**config.mk**
```make
export PLATFORM = asap7
export DESIGN_NAME = axi4_lite_slv_reg_bank
export DESIGN_NICKNAME = d
export VERILOG_FILES = /design/src/rtl/axi4_lite_slv_reg_bank.sv
export SDC_FILE = /design/constraint.sdc
export NUM_CORES = 1
export LEC_CHECK = 0
export ABC_AREA = 1
export BUFFER_PORTS_ARGS = -buffer_cell BUFx2_ASAP7_75t_R
export CORE_MARGIN = 1
export CORE_UTILIZATION = 40
export CORNER = TC
export DETAILED_ROUTE_END_ITERATION = 10
export PLACE_DENSITY = 0.59
export SYNTH_ARGS = -nofsm -noshare
export SYNTH_HDL_FRONTEND = slang
export SYNTH_SLANG_ARGS = --single-unit
```
**constraint.sdc**
```tcl
# times in ps, capacitances in fF
create_clock -name i_clk -period 460 [get_ports i_clk]
set_input_delay 92 -clock i_clk [delete_from_list [all_inputs] [get_ports i_clk]]
set_output_delay 92 -clock i_clk [all_outputs]
set_load 2 [all_outputs]
```
**src/rtl/axi4_lite_slv_reg_bank.sv**
```systemverilog
// rtl/axi4_lite_slv_reg_bank.sv - AXI4-Lite responder exposing NUM_REGS 32-bit control registers
// Optional macro AXI4_LITE_SLV_REG_BANK_RD_PIPE_EN adds a registered decode stage on the read path.
module axi4_lite_slv_reg_bank #(
   parameter int AXI4_LITE_ADDR_BIT_WIDTH = 32,
   parameter int AXI4_LITE_DATA_BIT_WIDTH = 32,
   parameter int NUM_REGS                 = 8
) (
   input  logic                                         i_clk,
   input  logic                                         i_rst_n,
   input  logic [AXI4_LITE_ADDR_BIT_WIDTH-1:0]          i_awaddr,
   input  logic [2:0]                                   i_awprot,
   input  logic                                         i_awvalid,
   output logic                                         o_awready,
   input  logic [AXI4_LITE_DATA_BIT_WIDTH-1:0]          i_wdata,
   input  logic [AXI4_LITE_DATA_BIT_WIDTH/8-1:0]        i_wstrb,
   input  logic                                         i_wvalid,
   output logic                                         o_wready,
   output logic [1:0]                                   o_bresp,
   output logic                                         o_bvalid,
   input  logic                                         i_bready,
   input  logic [AXI4_LITE_ADDR_BIT_WIDTH-1:0]          i_araddr,
   input  logic [2:0]                                   i_arprot,
   input  logic                                         i_arvalid,
   output logic                                         o_arready,
   output logic [AXI4_LITE_DATA_BIT_WIDTH-1:0]          o_rdata,
   output logic [1:0]                                   o_rresp,
   output logic                                         o_rvalid,
   input  logic                                         i_rready,
   output logic [NUM_REGS*AXI4_LITE_DATA_BIT_WIDTH-1:0] o_reg_vals,
   output logic [NUM_REGS-1:0]                          o_wr_pulse
);
   localparam int AW = AXI4_LITE_ADDR_BIT_WIDTH;
   localparam int DW = AXI4_LITE_DATA_BIT_WIDTH;
   localparam logic [AW-1:0] ADDR_LIMIT = AW'(NUM_REGS * 4);

   if (DW != 32) begin : g_bad_data_width
      $error("axi4_lite_slv_reg_bank: only 32-bit data is supported");
   end
   if (NUM_REGS < 1 || NUM_REGS > 256) begin : g_bad_num_regs
      $error("axi4_lite_slv_reg_bank: NUM_REGS must be 1..256");
   end

   typedef enum logic [1:0] {W_IDLE, W_COMMIT, W_RESP} w_state_t;
   typedef enum logic [1:0] {R_IDLE, R_DEC, R_SAMPLE, R_RESP} r_state_t;

   w_state_t                 w_state;
   r_state_t                 r_state;
   logic [NUM_REGS*DW-1:0]   reg_q;
   logic [AW-1:0]            aw_addr_q;
   logic [DW-1:0]            w_data_q;
   logic [DW/8-1:0]          w_strb_q;
   logic                     aw_hs;
   logic                     w_hs;
   logic                     ar_hs;
   logic [DW:0]              rd_sel;
   logic                     unused_prot;

   assign unused_prot = ^{i_awprot, i_arprot};
   assign aw_hs       = i_awvalid && o_awready;
   assign w_hs        = i_wvalid && o_wready;
   assign ar_hs       = i_arvalid && o_arready;
   assign o_reg_vals  = reg_q;

   // MSB flags an out-of-range address; data is zero in that case.
   function automatic logic [DW:0] lookup(input logic [AW-1:0] addr,
                                          input logic [NUM_REGS*DW-1:0] regs);
      logic [DW:0] res;
      res = {1'b1, {DW{1'b0}}};
      if (addr < ADDR_LIMIT) begin
         res = '0;
         for (int k = 0; k < NUM_REGS; k++) begin
            if (addr[9:2] == 8'(k)) res = {1'b0, regs[k*DW +: DW]};
         end
      end
      return res;
   endfunction

   always_ff @(posedge i_clk or negedge i_rst_n) begin
      if (!i_rst_n) begin
         w_state    <= W_IDLE;
         o_awready  <= 1'b1;
         o_wready   <= 1'b1;
         o_bvalid   <= 1'b0;
         o_bresp    <= 2'b00;
         o_wr_pulse <= '0;
         reg_q      <= '0;
         aw_addr_q  <= '0;
         w_data_q   <= '0;
         w_strb_q   <= '0;
      end else begin
         o_wr_pulse <= '0;
         case (w_state)
            W_IDLE: begin
               if (aw_hs) begin
                  aw_addr_q <= i_awaddr;
                  o_awready <= 1'b0;
               end
               if (w_hs) begin
                  w_data_q <= i_wdata;
                  w_strb_q <= i_wstrb;
                  o_wready <= 1'b0;
               end
               // A dropped ready means that channel was latched in an earlier cycle.
               if ((aw_hs || !o_awready) && (w_hs || !o_wready)) w_state <= W_COMMIT;
            end
            W_COMMIT: begin
               o_bvalid <= 1'b1;
               w_state  <= W_RESP;
               if (aw_addr_q < ADDR_LIMIT) begin
                  o_bresp <= 2'b00;
                  for (int k = 0; k < NUM_REGS; k++) begin
                     if (aw_addr_q[9:2] == 8'(k)) begin
                        o_wr_pulse[k] <= 1'b1;
                        for (int b = 0; b < DW/8; b++) begin
                           if (w_strb_q[b]) reg_q[k*DW + 8*b +: 8] <= w_data_q[8*b +: 8];
                        end
                     end
                  end
               end else begin
                  o_bresp <= 2'b10;
               end
            end
            W_RESP: begin
               if (i_bready) begin
                  o_bvalid  <= 1'b0;
                  o_awready <= 1'b1;
                  o_wready  <= 1'b1;
                  w_state   <= W_IDLE;
               end
            end
            default: w_state <= W_IDLE;
         endcase
      end
   end

`ifdef AXI4_LITE_SLV_REG_BANK_RD_PIPE_EN
   logic [DW:0] rd_pipe_q;
   assign rd_sel = rd_pipe_q;
`else
   logic [AW-1:0] ar_addr_q;
   assign rd_sel = lookup(ar_addr_q, reg_q);
`endif

   always_ff @(posedge i_clk or negedge i_rst_n) begin
      if (!i_rst_n) begin
         r_state   <= R_IDLE;
         o_arready <= 1'b1;
         o_rvalid  <= 1'b0;
         o_rdata   <= '0;
         o_rresp   <= 2'b00;
`ifdef AXI4_LITE_SLV_REG_BANK_RD_PIPE_EN
         rd_pipe_q <= '0;
`else
         ar_addr_q <= '0;
`endif
      end else begin
         case (r_state)
            R_IDLE: begin
               if (ar_hs) begin
                  o_arready <= 1'b0;
`ifdef AXI4_LITE_SLV_REG_BANK_RD_PIPE_EN
                  // Snapshot at the handshake edge so a later write cannot leak in.
                  rd_pipe_q <= lookup(i_araddr, reg_q);
                  r_state   <= R_DEC;
`else
                  ar_addr_q <= i_araddr;
                  r_state   <= R_SAMPLE;
`endif
               end
            end
            R_DEC: r_state <= R_SAMPLE;
            R_SAMPLE: begin
               o_rdata  <= rd_sel[DW-1:0];
               o_rresp  <= rd_sel[DW] ? 2'b10 : 2'b00;
               o_rvalid <= 1'b1;
               r_state  <= R_RESP;
            end
            R_RESP: begin
               if (i_rready) begin
                  o_rvalid  <= 1'b0;
                  o_arready <= 1'b1;
                  r_state   <= R_IDLE;
               end
            end
            default: r_state <= R_IDLE;
         endcase
      end
   end
endmodule
```
Yosys cells after proc, flatten, opt, wreduce, memory -nomap -nowiden
Index checks and enable logic that the tools add are counted.

Magnitude comparators: 2. Equality and inequality tests: 25. Multiplexer cells: 39. Reductions and logical operators: 58.

Operator list (number): $mux W33 (8); $reduce_and A4 Y1 (32); $eq A8 B3 Y1 const B (8); $lt A32 B6 Y1 const B (2); $eq A8 B2 Y1 const B (4); $mux W32 (1); $eq A8 B1 Y1 const B (2); $logic_not A8 Y1 (2); $mux W8 (2); $mux W1 (15); $reduce_and A2 Y1 (7); $mux W2 (6); $ne A2 B2 Y1 const B (6); $pmux W1 S2 (5); $reduce_and A3 Y1 (3); $pmux W2 S4 (1); $reduce_bool A2 Y1 (4); $eq A2 B2 Y1 const B (3); $pmux W2 S3 (1); $eq A2 B1 Y1 const B (2); $logic_and A1 B1 Y1 (4); $logic_not A2 Y1 (2); $logic_not A1 Y1 (2); $logic_or A1 B1 Y1 (2).

Register bits after elaboration: 409. Input bits: 113. Output and inout bits: 305. Logic and storage cells: 171.

Longest topological paths before layout
Gate-level depths: netlist of run 1.

Word-level depth: 11. Depth in mapped cells: 10. Gate-level depth less buffers: 9.

Worst setup path after synthesis of run 1
No wires, ideal clock.

Kind: register to register. Start: reg aw_addr_q[5]. End: reg reg_q[113], in the netlist o_reg_vals[113]. Library setup time: 24.1 ps. Arrival: 289.7 ps. Required time: 435.9 ps. Slack: 146.3 ps. Cell stages (with the launch flop): 10. Path buffers: 0. Period minus slack after synthesis: 313.7 ps. Cells stage by stage: DFFASRHQNx1 -> NAND2x1 -> NOR2x1 -> NAND2x1 -> NOR2x2 -> NAND3x2 -> NOR2x2 -> NAND2x2 -> NAND2x1 -> NAND2x1.

Longest elaborated chain between the ends: 2. Elaborated cells on any way between the ends: 3. Classes of those cells: order compare (1); eq/ne (1); reduce/logical (1).

Ends and longest elaborated chain: start, declared (RTL line 49) `logic [AW-1:0] aw_addr_q;`; start signal, assigned (RTL line 95) `aw_addr_q <= i_awaddr;`; $lt A32 B6 Y1 / $eq A8 B2 Y1 (equally long branches) (RTL line 109, 112); $reduce_and A4 Y1 (no line) (*); end signal, assigned by index (RTL line 115) `if (w_strb_q[b]) reg_q[k*DW + 8*b +: 8] <= w_data_q[8*b +: 8];`; end, declared (RTL line 48) `logic [NUM_REGS*DW-1:0] reg_q;`.

Mark *: on every way between the ends. The rest lies on a longest branch, timed or not. A chain may end at the register's enable or synchronous reset.

Worst setup path after layout of run 1
Start: reg ar_addr_q[6]. End: reg o_rdata[24].

Longest elaborated chain between the ends: 10. Elaborated cells on any way between the ends: 18. Classes of those cells: order compare (1); eq/ne (7); mux (9); reduce/logical (1).

Ends and longest elaborated chain: start, declared (RTL line 140) `logic [AW-1:0] ar_addr_q;`; start signal, assigned (RTL line 166) `ar_addr_q <= i_araddr;`; $logic_not A8 Y1 (RTL line 72) `if (addr[9:2] == 8'(k)) res = {1'b0, regs[k*DW +: DW]};`; $mux W32 (RTL line 72); $mux W33 (7 in series) (RTL line 72); $mux W33 (*) (RTL line 69) `if (addr < ADDR_LIMIT) begin`; end signal, assigned (RTL line 173) `o_rdata <= rd_sel[DW-1:0];`; end, declared (RTL line 25) `output logic [AXI4_LITE_DATA_BIT_WIDTH-1:0] o_rdata,`.

Marks and branches as above.

==> results.cfg, run 1 <==
[cts]
clock_path_buffers = 3
numClockSinks = 403
cts_tree = built
cts_buffers = 25
postCtsResizedCells = 0
path_clk_slew_ps = 19
postCtsSetupBuffers = 0
cts_max_level = 1
clock_tree.root_cell = BUFx8
clk_latency_ps = 102

[detailed_routing]
wl_per_cell_um = 2.729
vias_per_cell = 6.924
routed_wl_mm = 9.494
wl_m3_mm = 4.638
num_vias = 24090
drc = 0
drt_iter0_drc = 443
drt-m2-wl_mm = 3.608
firstDrtPassIters = 6
wl_m4_um = 942
ant_nets = 0

[sta]
min_period_ps = 407.5
hold_viol_final = 0
tns_ps = 0
rsz0062_at_grt = no
fin_ws_ps = 52.50
setup_violations = 0
clock_skew_ps = 12.85
fin_crit_sh = 0.8859
tightest_slew_ps = 229.9
slew_viol_final = 0
max_freq_ghz = 2.454
max-slew-margin-rel = 0.2816

[floorplanning]
row_count = 108
dieArea_sq_um = 987.1
pin_count = 418
initial_utilization = 0.4041
coreArea_sq_um = 856.6
die_x_um = 31.42
die_h_um = 31.42

[setup_path]
cp-start-kind = flop
crit_fanout = 35
startpoint = ar_addr_q[6]
reg2reg_slack_ps = 52
critPathArrivalTime_ps = 497
timing.rr.start = ar_addr_q[6]
crit_buf_inv = 1
critical_path_required_ps = 549
crit_top_cell = NAND2x1
crit_path_top_delay_cell = NAND2x1
end_kind = flop
crit_type = reg -> reg
path_cells = NAND2x1 > NOR2x2 > BUFx6f > NAND2x1 > OAI22x1 > NOR2x1 > NAND2x1 > NOR2x1 > OAI21x1
max_stage_delay_ps = 88
critPathTopFamily = simple AND/OR/NAND/NOR gates

[yosys]
synth_area_sq_um = 346.2
postSynthRegisterBits = 403
post-synth-top-area-cell = DFFASRHQNx1
avgSynthCellArea_sq_um = 0.1436
synthTopCellsByArea = DFFASRHQNx1, NAND2x1, NAND3x1
synth_comb_area_leader = simple AND/OR/NAND/NOR gates
synth-xor-area-share = 0
synthCells = 2410
ys_warn_count = 1
ys_seq_area_frac = 0.4413
synth-simple-area-share = 0.3992
synth-compound-area-share = 0.08344
synth.distinct_cells = 25
synthAdderAreaFrac = 0
yosysTopAreaCellShare = 0.4413

[finish]
fin_nets = 3305
design_area_sq_um = 408.1
final.fill_count = 4493
area_delta_synth_final_pct = 17.90
seq_area_sq_um = 152.8
antenna_cells = 0
drive_gt1_frac = 0.2104
multi_input_area_sq_um = 167.1

[grt]
grt_pass1_wl_mm = 13.79
grt_max_degree = 84
first_global_vias = 21760
grt_overflow_total = 0
gr-usage-all-layers = 0.1134

[power]
total_power_mw = 2.753
p_leak_nw = 308.0
power_density_mw_per_mm2 = 6744
ir_drop_uv = 3532

[placement]
place.gp.congestion = 0.5668
dpl_cell_area_sq_um = 397.7
numPortBuffers = 405
post-place-ws_ps = 61.45
dp_hpwl_mm = 6.954

[worst_hold_path]
hp-start = i_wdata[11]
hold_path_class = in -> reg

[status]
status = completed

[job]
drv_cap = 0
==> cell usage after synthesis, drive strengths merged <==
library cell,instances
AND3,4
OAI22,1
OAI21,73
AND2,4
NAND2,806
AO21,13
OA21,107
TIELO,1
OR3,8
AOI221,1
BUF,116
INV,363
AND4,6
NAND3,340
AOI22,1
AOI21,67
TIEHI,1
NOR2,95
DFFASRHQN,403
==> flip-flops by register name (all words and copies together), names as in the netlist, 2 cells and up <==
| name | cells |
|---|---|
| w_strb_q | 4 |
| r_state | 2 |
| o_rdata | 32 |
| ar_addr_q | 30 |
| w_data_q | 32 |
| aw_addr_q | 30 |
| w_state | 2 |
| o_wr_pulse | 8 |
| o_reg_vals | 256 |
==> final timing paths <==
kind / cells past startpoint / to
min: 2 / w_data_q[11]
min reg2reg: 1 / o_bvalid
max reg2reg: 9 / o_rdata[24]
max in group asynchronous: 3 / o_reg_vals[83]
min in group asynchronous: 2 / ar_addr_q[28]
max: 9 / o_rdata[24]
==> logic make-up after synthesis <==
kind of cell | Yosys count
buffers and inverters | 479
other | 2
AND/OR/NAND/NOR | 1263
flip-flops | 403
AO/OA/AOI/OAI | 263
==> layout by cell type (no fill, tap or decap), drive strengths merged <==
| master | instances |
|---|---|
| OAI22 | 1 |
| OAI21 | 73 |
| AND4 | 6 |
| AO21 | 13 |
| OR3 | 8 |
| TIELO | 2 |
| NAND2 | 806 |
| AND2 | 4 |
| AOI22 | 1 |
| BUF | 506 |
| AND3 | 4 |
| AOI221 | 1 |
| NAND3 | 340 |
| AOI21 | 67 |
| NOR2 | 95 |
| TIEHI | 403 |
| INV | 368 |
| DFFASRHQN | 403 |
| OA21 | 107 |
==> report_power, final <==
group / switching, mW / internal [mW] / total, mW
clock network: 0.386 / 0.449 / 0.835
registers: 0.109 / 0.884 / 0.993
logic: 0.665 / 0.259 / 0.925
==> area by class of cell <==
type,count,area share
Inverter,363,0.03930
Clock buffer,38,0.02401
Sequential cell,403,0.3743
Multi-Input combinational cell,1526,0.4094
Tap cell,271,0.01936
Tie cell,405,0.04341
Timing Repair Buffer,468,0.08903
Clock inverter,5,0.001215
==> stage by stage <==
stage	hold slack (ps)	instances	utilization
4_1_cts	3.200	3479	0.4764
6_report	11.45	3479	0.4764
2_1_floorplan	54.77	2813	-
3_5_place_dp	58.97	3434	0.4643
3_3_place_gp	56.94	3434	0.4643
5_1_grt	5.926	3479	0.4764
==> repair_timing <==
action                                  4_1_cts  5_1_grt
hold buffers                                  2        0
endpoints found under the hold margin         8        0
endpoints found under the setup margin        0        0
==> routing by layer <==
layer	part of all wire	track usage	vias up
M2	0.38	0.2690	13810
M1	-	-	8551
M4	0.099	0.03154	275
M6	0	0	0
M3	0.49	0.2330	1453
M5	0.032	0.01984	0
M7	0	0	-
Power figures use the tool's default switching activity.
==> inputs of run 2 (changes only) <==
clock period = 440 ps   (was 460 ps; I/O delays follow)
==> results.cfg, run 2 (synthesis results as in run 1) <==
[cts]
postCtsSetupBuffers = 0
clock_path_buffers = 3
clock_tree.root_cell = BUFx8
postCtsResizedCells = 0
path_clk_slew_ps = 20
cts_max_level = 1
numClockSinks = 403
cts_buffers = 25
clk_latency_ps = 99
cts_tree = built

[floorplanning]
coreArea_sq_um = 856.6
dieArea_sq_um = 987.1
row_count = 108
die_x_um = 31.42
die_h_um = 31.42
initial_utilization = 0.4041
pin_count = 418

[placement]
dp_hpwl_mm = 7.018
place.gp.congestion = 0.5657
numPortBuffers = 405
post-place-ws_ps = 56.87

[setup_path]
crit_fanout = 11
critPathArrivalTime_ps = 461
path_cells = INVx2 > NOR2x1 > INVx1 > OR3x1 > NOR2x2 > BUFx3 > BUFx3 > NAND3x1 > NAND2x1
crit_top_cell = BUFx3
reg2reg_slack_ps = 50
end_kind = flop
crit_path_top_delay_cell = DFFASRHQNx1
crit_type = reg -> reg
max_stage_delay_ps = 66
critical_path_required_ps = 511
cp-start-kind = flop

[detailed_routing]
drc = 0
drt_iter0_drc = 450
firstDrtPassIters = 4
num_vias = 23960
routed_wl_mm = 9.516
ant_nets = 0
wl_per_cell_um = 2.723
vias_per_cell = 6.856

[sta]
min_period_ps = 389.7
rsz0062_at_grt = no
fin_ws_ps = 50.26
tightest_slew_ps = 223.0
fin_crit_sh = 0.8858
max_freq_ghz = 2.566
clock_skew_ps = 11.28
setup_violations = 0
slew_viol_final = 0
max-slew-margin-rel = 0.3031
hold_viol_final = 0
tns_ps = 0

[power]
power_density_mw_per_mm2 = 7021
p_leak_nw = 310.2
ir_drop_uv = 4711

[finish]
mostFrequentLayoutCell = NAND2x1
multi_input_area_sq_um = 167.1
antenna_cells = 0
seq_area_sq_um = 152.8
area_delta_synth_final_pct = 18.33
final_cell_mix = NAND2x1, BUFx2, DFFASRHQNx1, TIEHIx1, INVx1
final.fill_count = 4416
largest_reg_flops = 256
utilization = 0.4782
drive_gt1_frac = 0.2143
fin_nets = 3319

[job]
drv_cap = 0

[grt]
grt_overflow_total = 0
grt_max_degree = 82
grt_pass1_wl_mm = 13.82
gr-usage-all-layers = 0.1138
first_global_vias = 21530

[worst_hold_path]
hold_path_class = in -> reg

[status]
status = completed
==> run 2: cell count changes in the layout (fill, tap and decap cells not counted) <==
cell	delta
BUFx3	+11
BUFx6f	+6
BUFx10	-4
BUFx8	-2
CKINVDCx5p33	+2
INVx3	+2
INVx4	+2
BUFx2	-1
INVx5	+1
INVx8	-1
==> run 2: per-stage QoR <==
| step | power [mW] | area (sq um) | hold WS (ps) | instances |
|---|---|---|---|---|
| floorplan | 1.868 | 363.8 | 54.77 | 2813 |
| global placement | 2.024 | 398.9 | 56.94 | 3448 |
| detailed placement | 2.031 | 398.9 | 58.10 | 3448 |
| CTS | 2.893 | 409.6 | 2.674 | 3495 |
| global route | 2.973 | 409.6 | 2.503 | 3495 |
| finish | 2.876 | 409.6 | 9.983 | 3495 |
==> run 2: timing repair <==
item	4_1_cts	5_1_grt
hold endpoints to repair	23	0
hold buffers	2	0
endpoints found under the setup margin	0	0
==> run 2: metal layers <==
layer,up-vias,global-route usage,wire (um)
M6,2,0,0
M7,-,0,6
M5,2,0.01908,268
M3,1355,0.2305,4599
M1,8581,-,-
M2,13770,0.2746,3693
M4,251,0.03208,948
==> run 2: final timing paths <==
kind / start / endpoint / cells after the start
worst max-delay path: w_state[1] / o_reg_vals[95] / 9
worst min-delay path: i_awaddr[20] / aw_addr_q[20] / 2
worst max register to register: w_state[1] / o_reg_vals[95] / 9
worst min register to register: o_bresp[1] / o_bresp[1] / 1
max in group asynchronous: i_rst_n / o_wr_pulse[7] / 3
min in group asynchronous: i_rst_n / o_reg_vals[225] / 2
==> run 2: area by class of cell <==
class                   instances  share of cell area
multi-input cells            1526              0.4079
flip-flops and latches        403              0.3729
repair buffers                482             0.09169
tie cells                     405             0.04324
inverters                     363             0.03915
clock buffers                  34             0.02239
well taps                     271             0.01929
clock inverters                11            0.003452
==> run 2: report_power, final <==
part	total, mW	internal, mW	leakage (nW)	switching (mW)
combinational	0.976	0.276	233	0.700
sequential	1.04	0.924	61.8	0.113
clock	0.863	0.449	15.4	0.414
==> run 2: worst max-delay path, delay by kind of cell (launching register included) <==
family        cells  cell delay [ps]
buf+inv           4              140
flops             1               66
simple gates      5              148
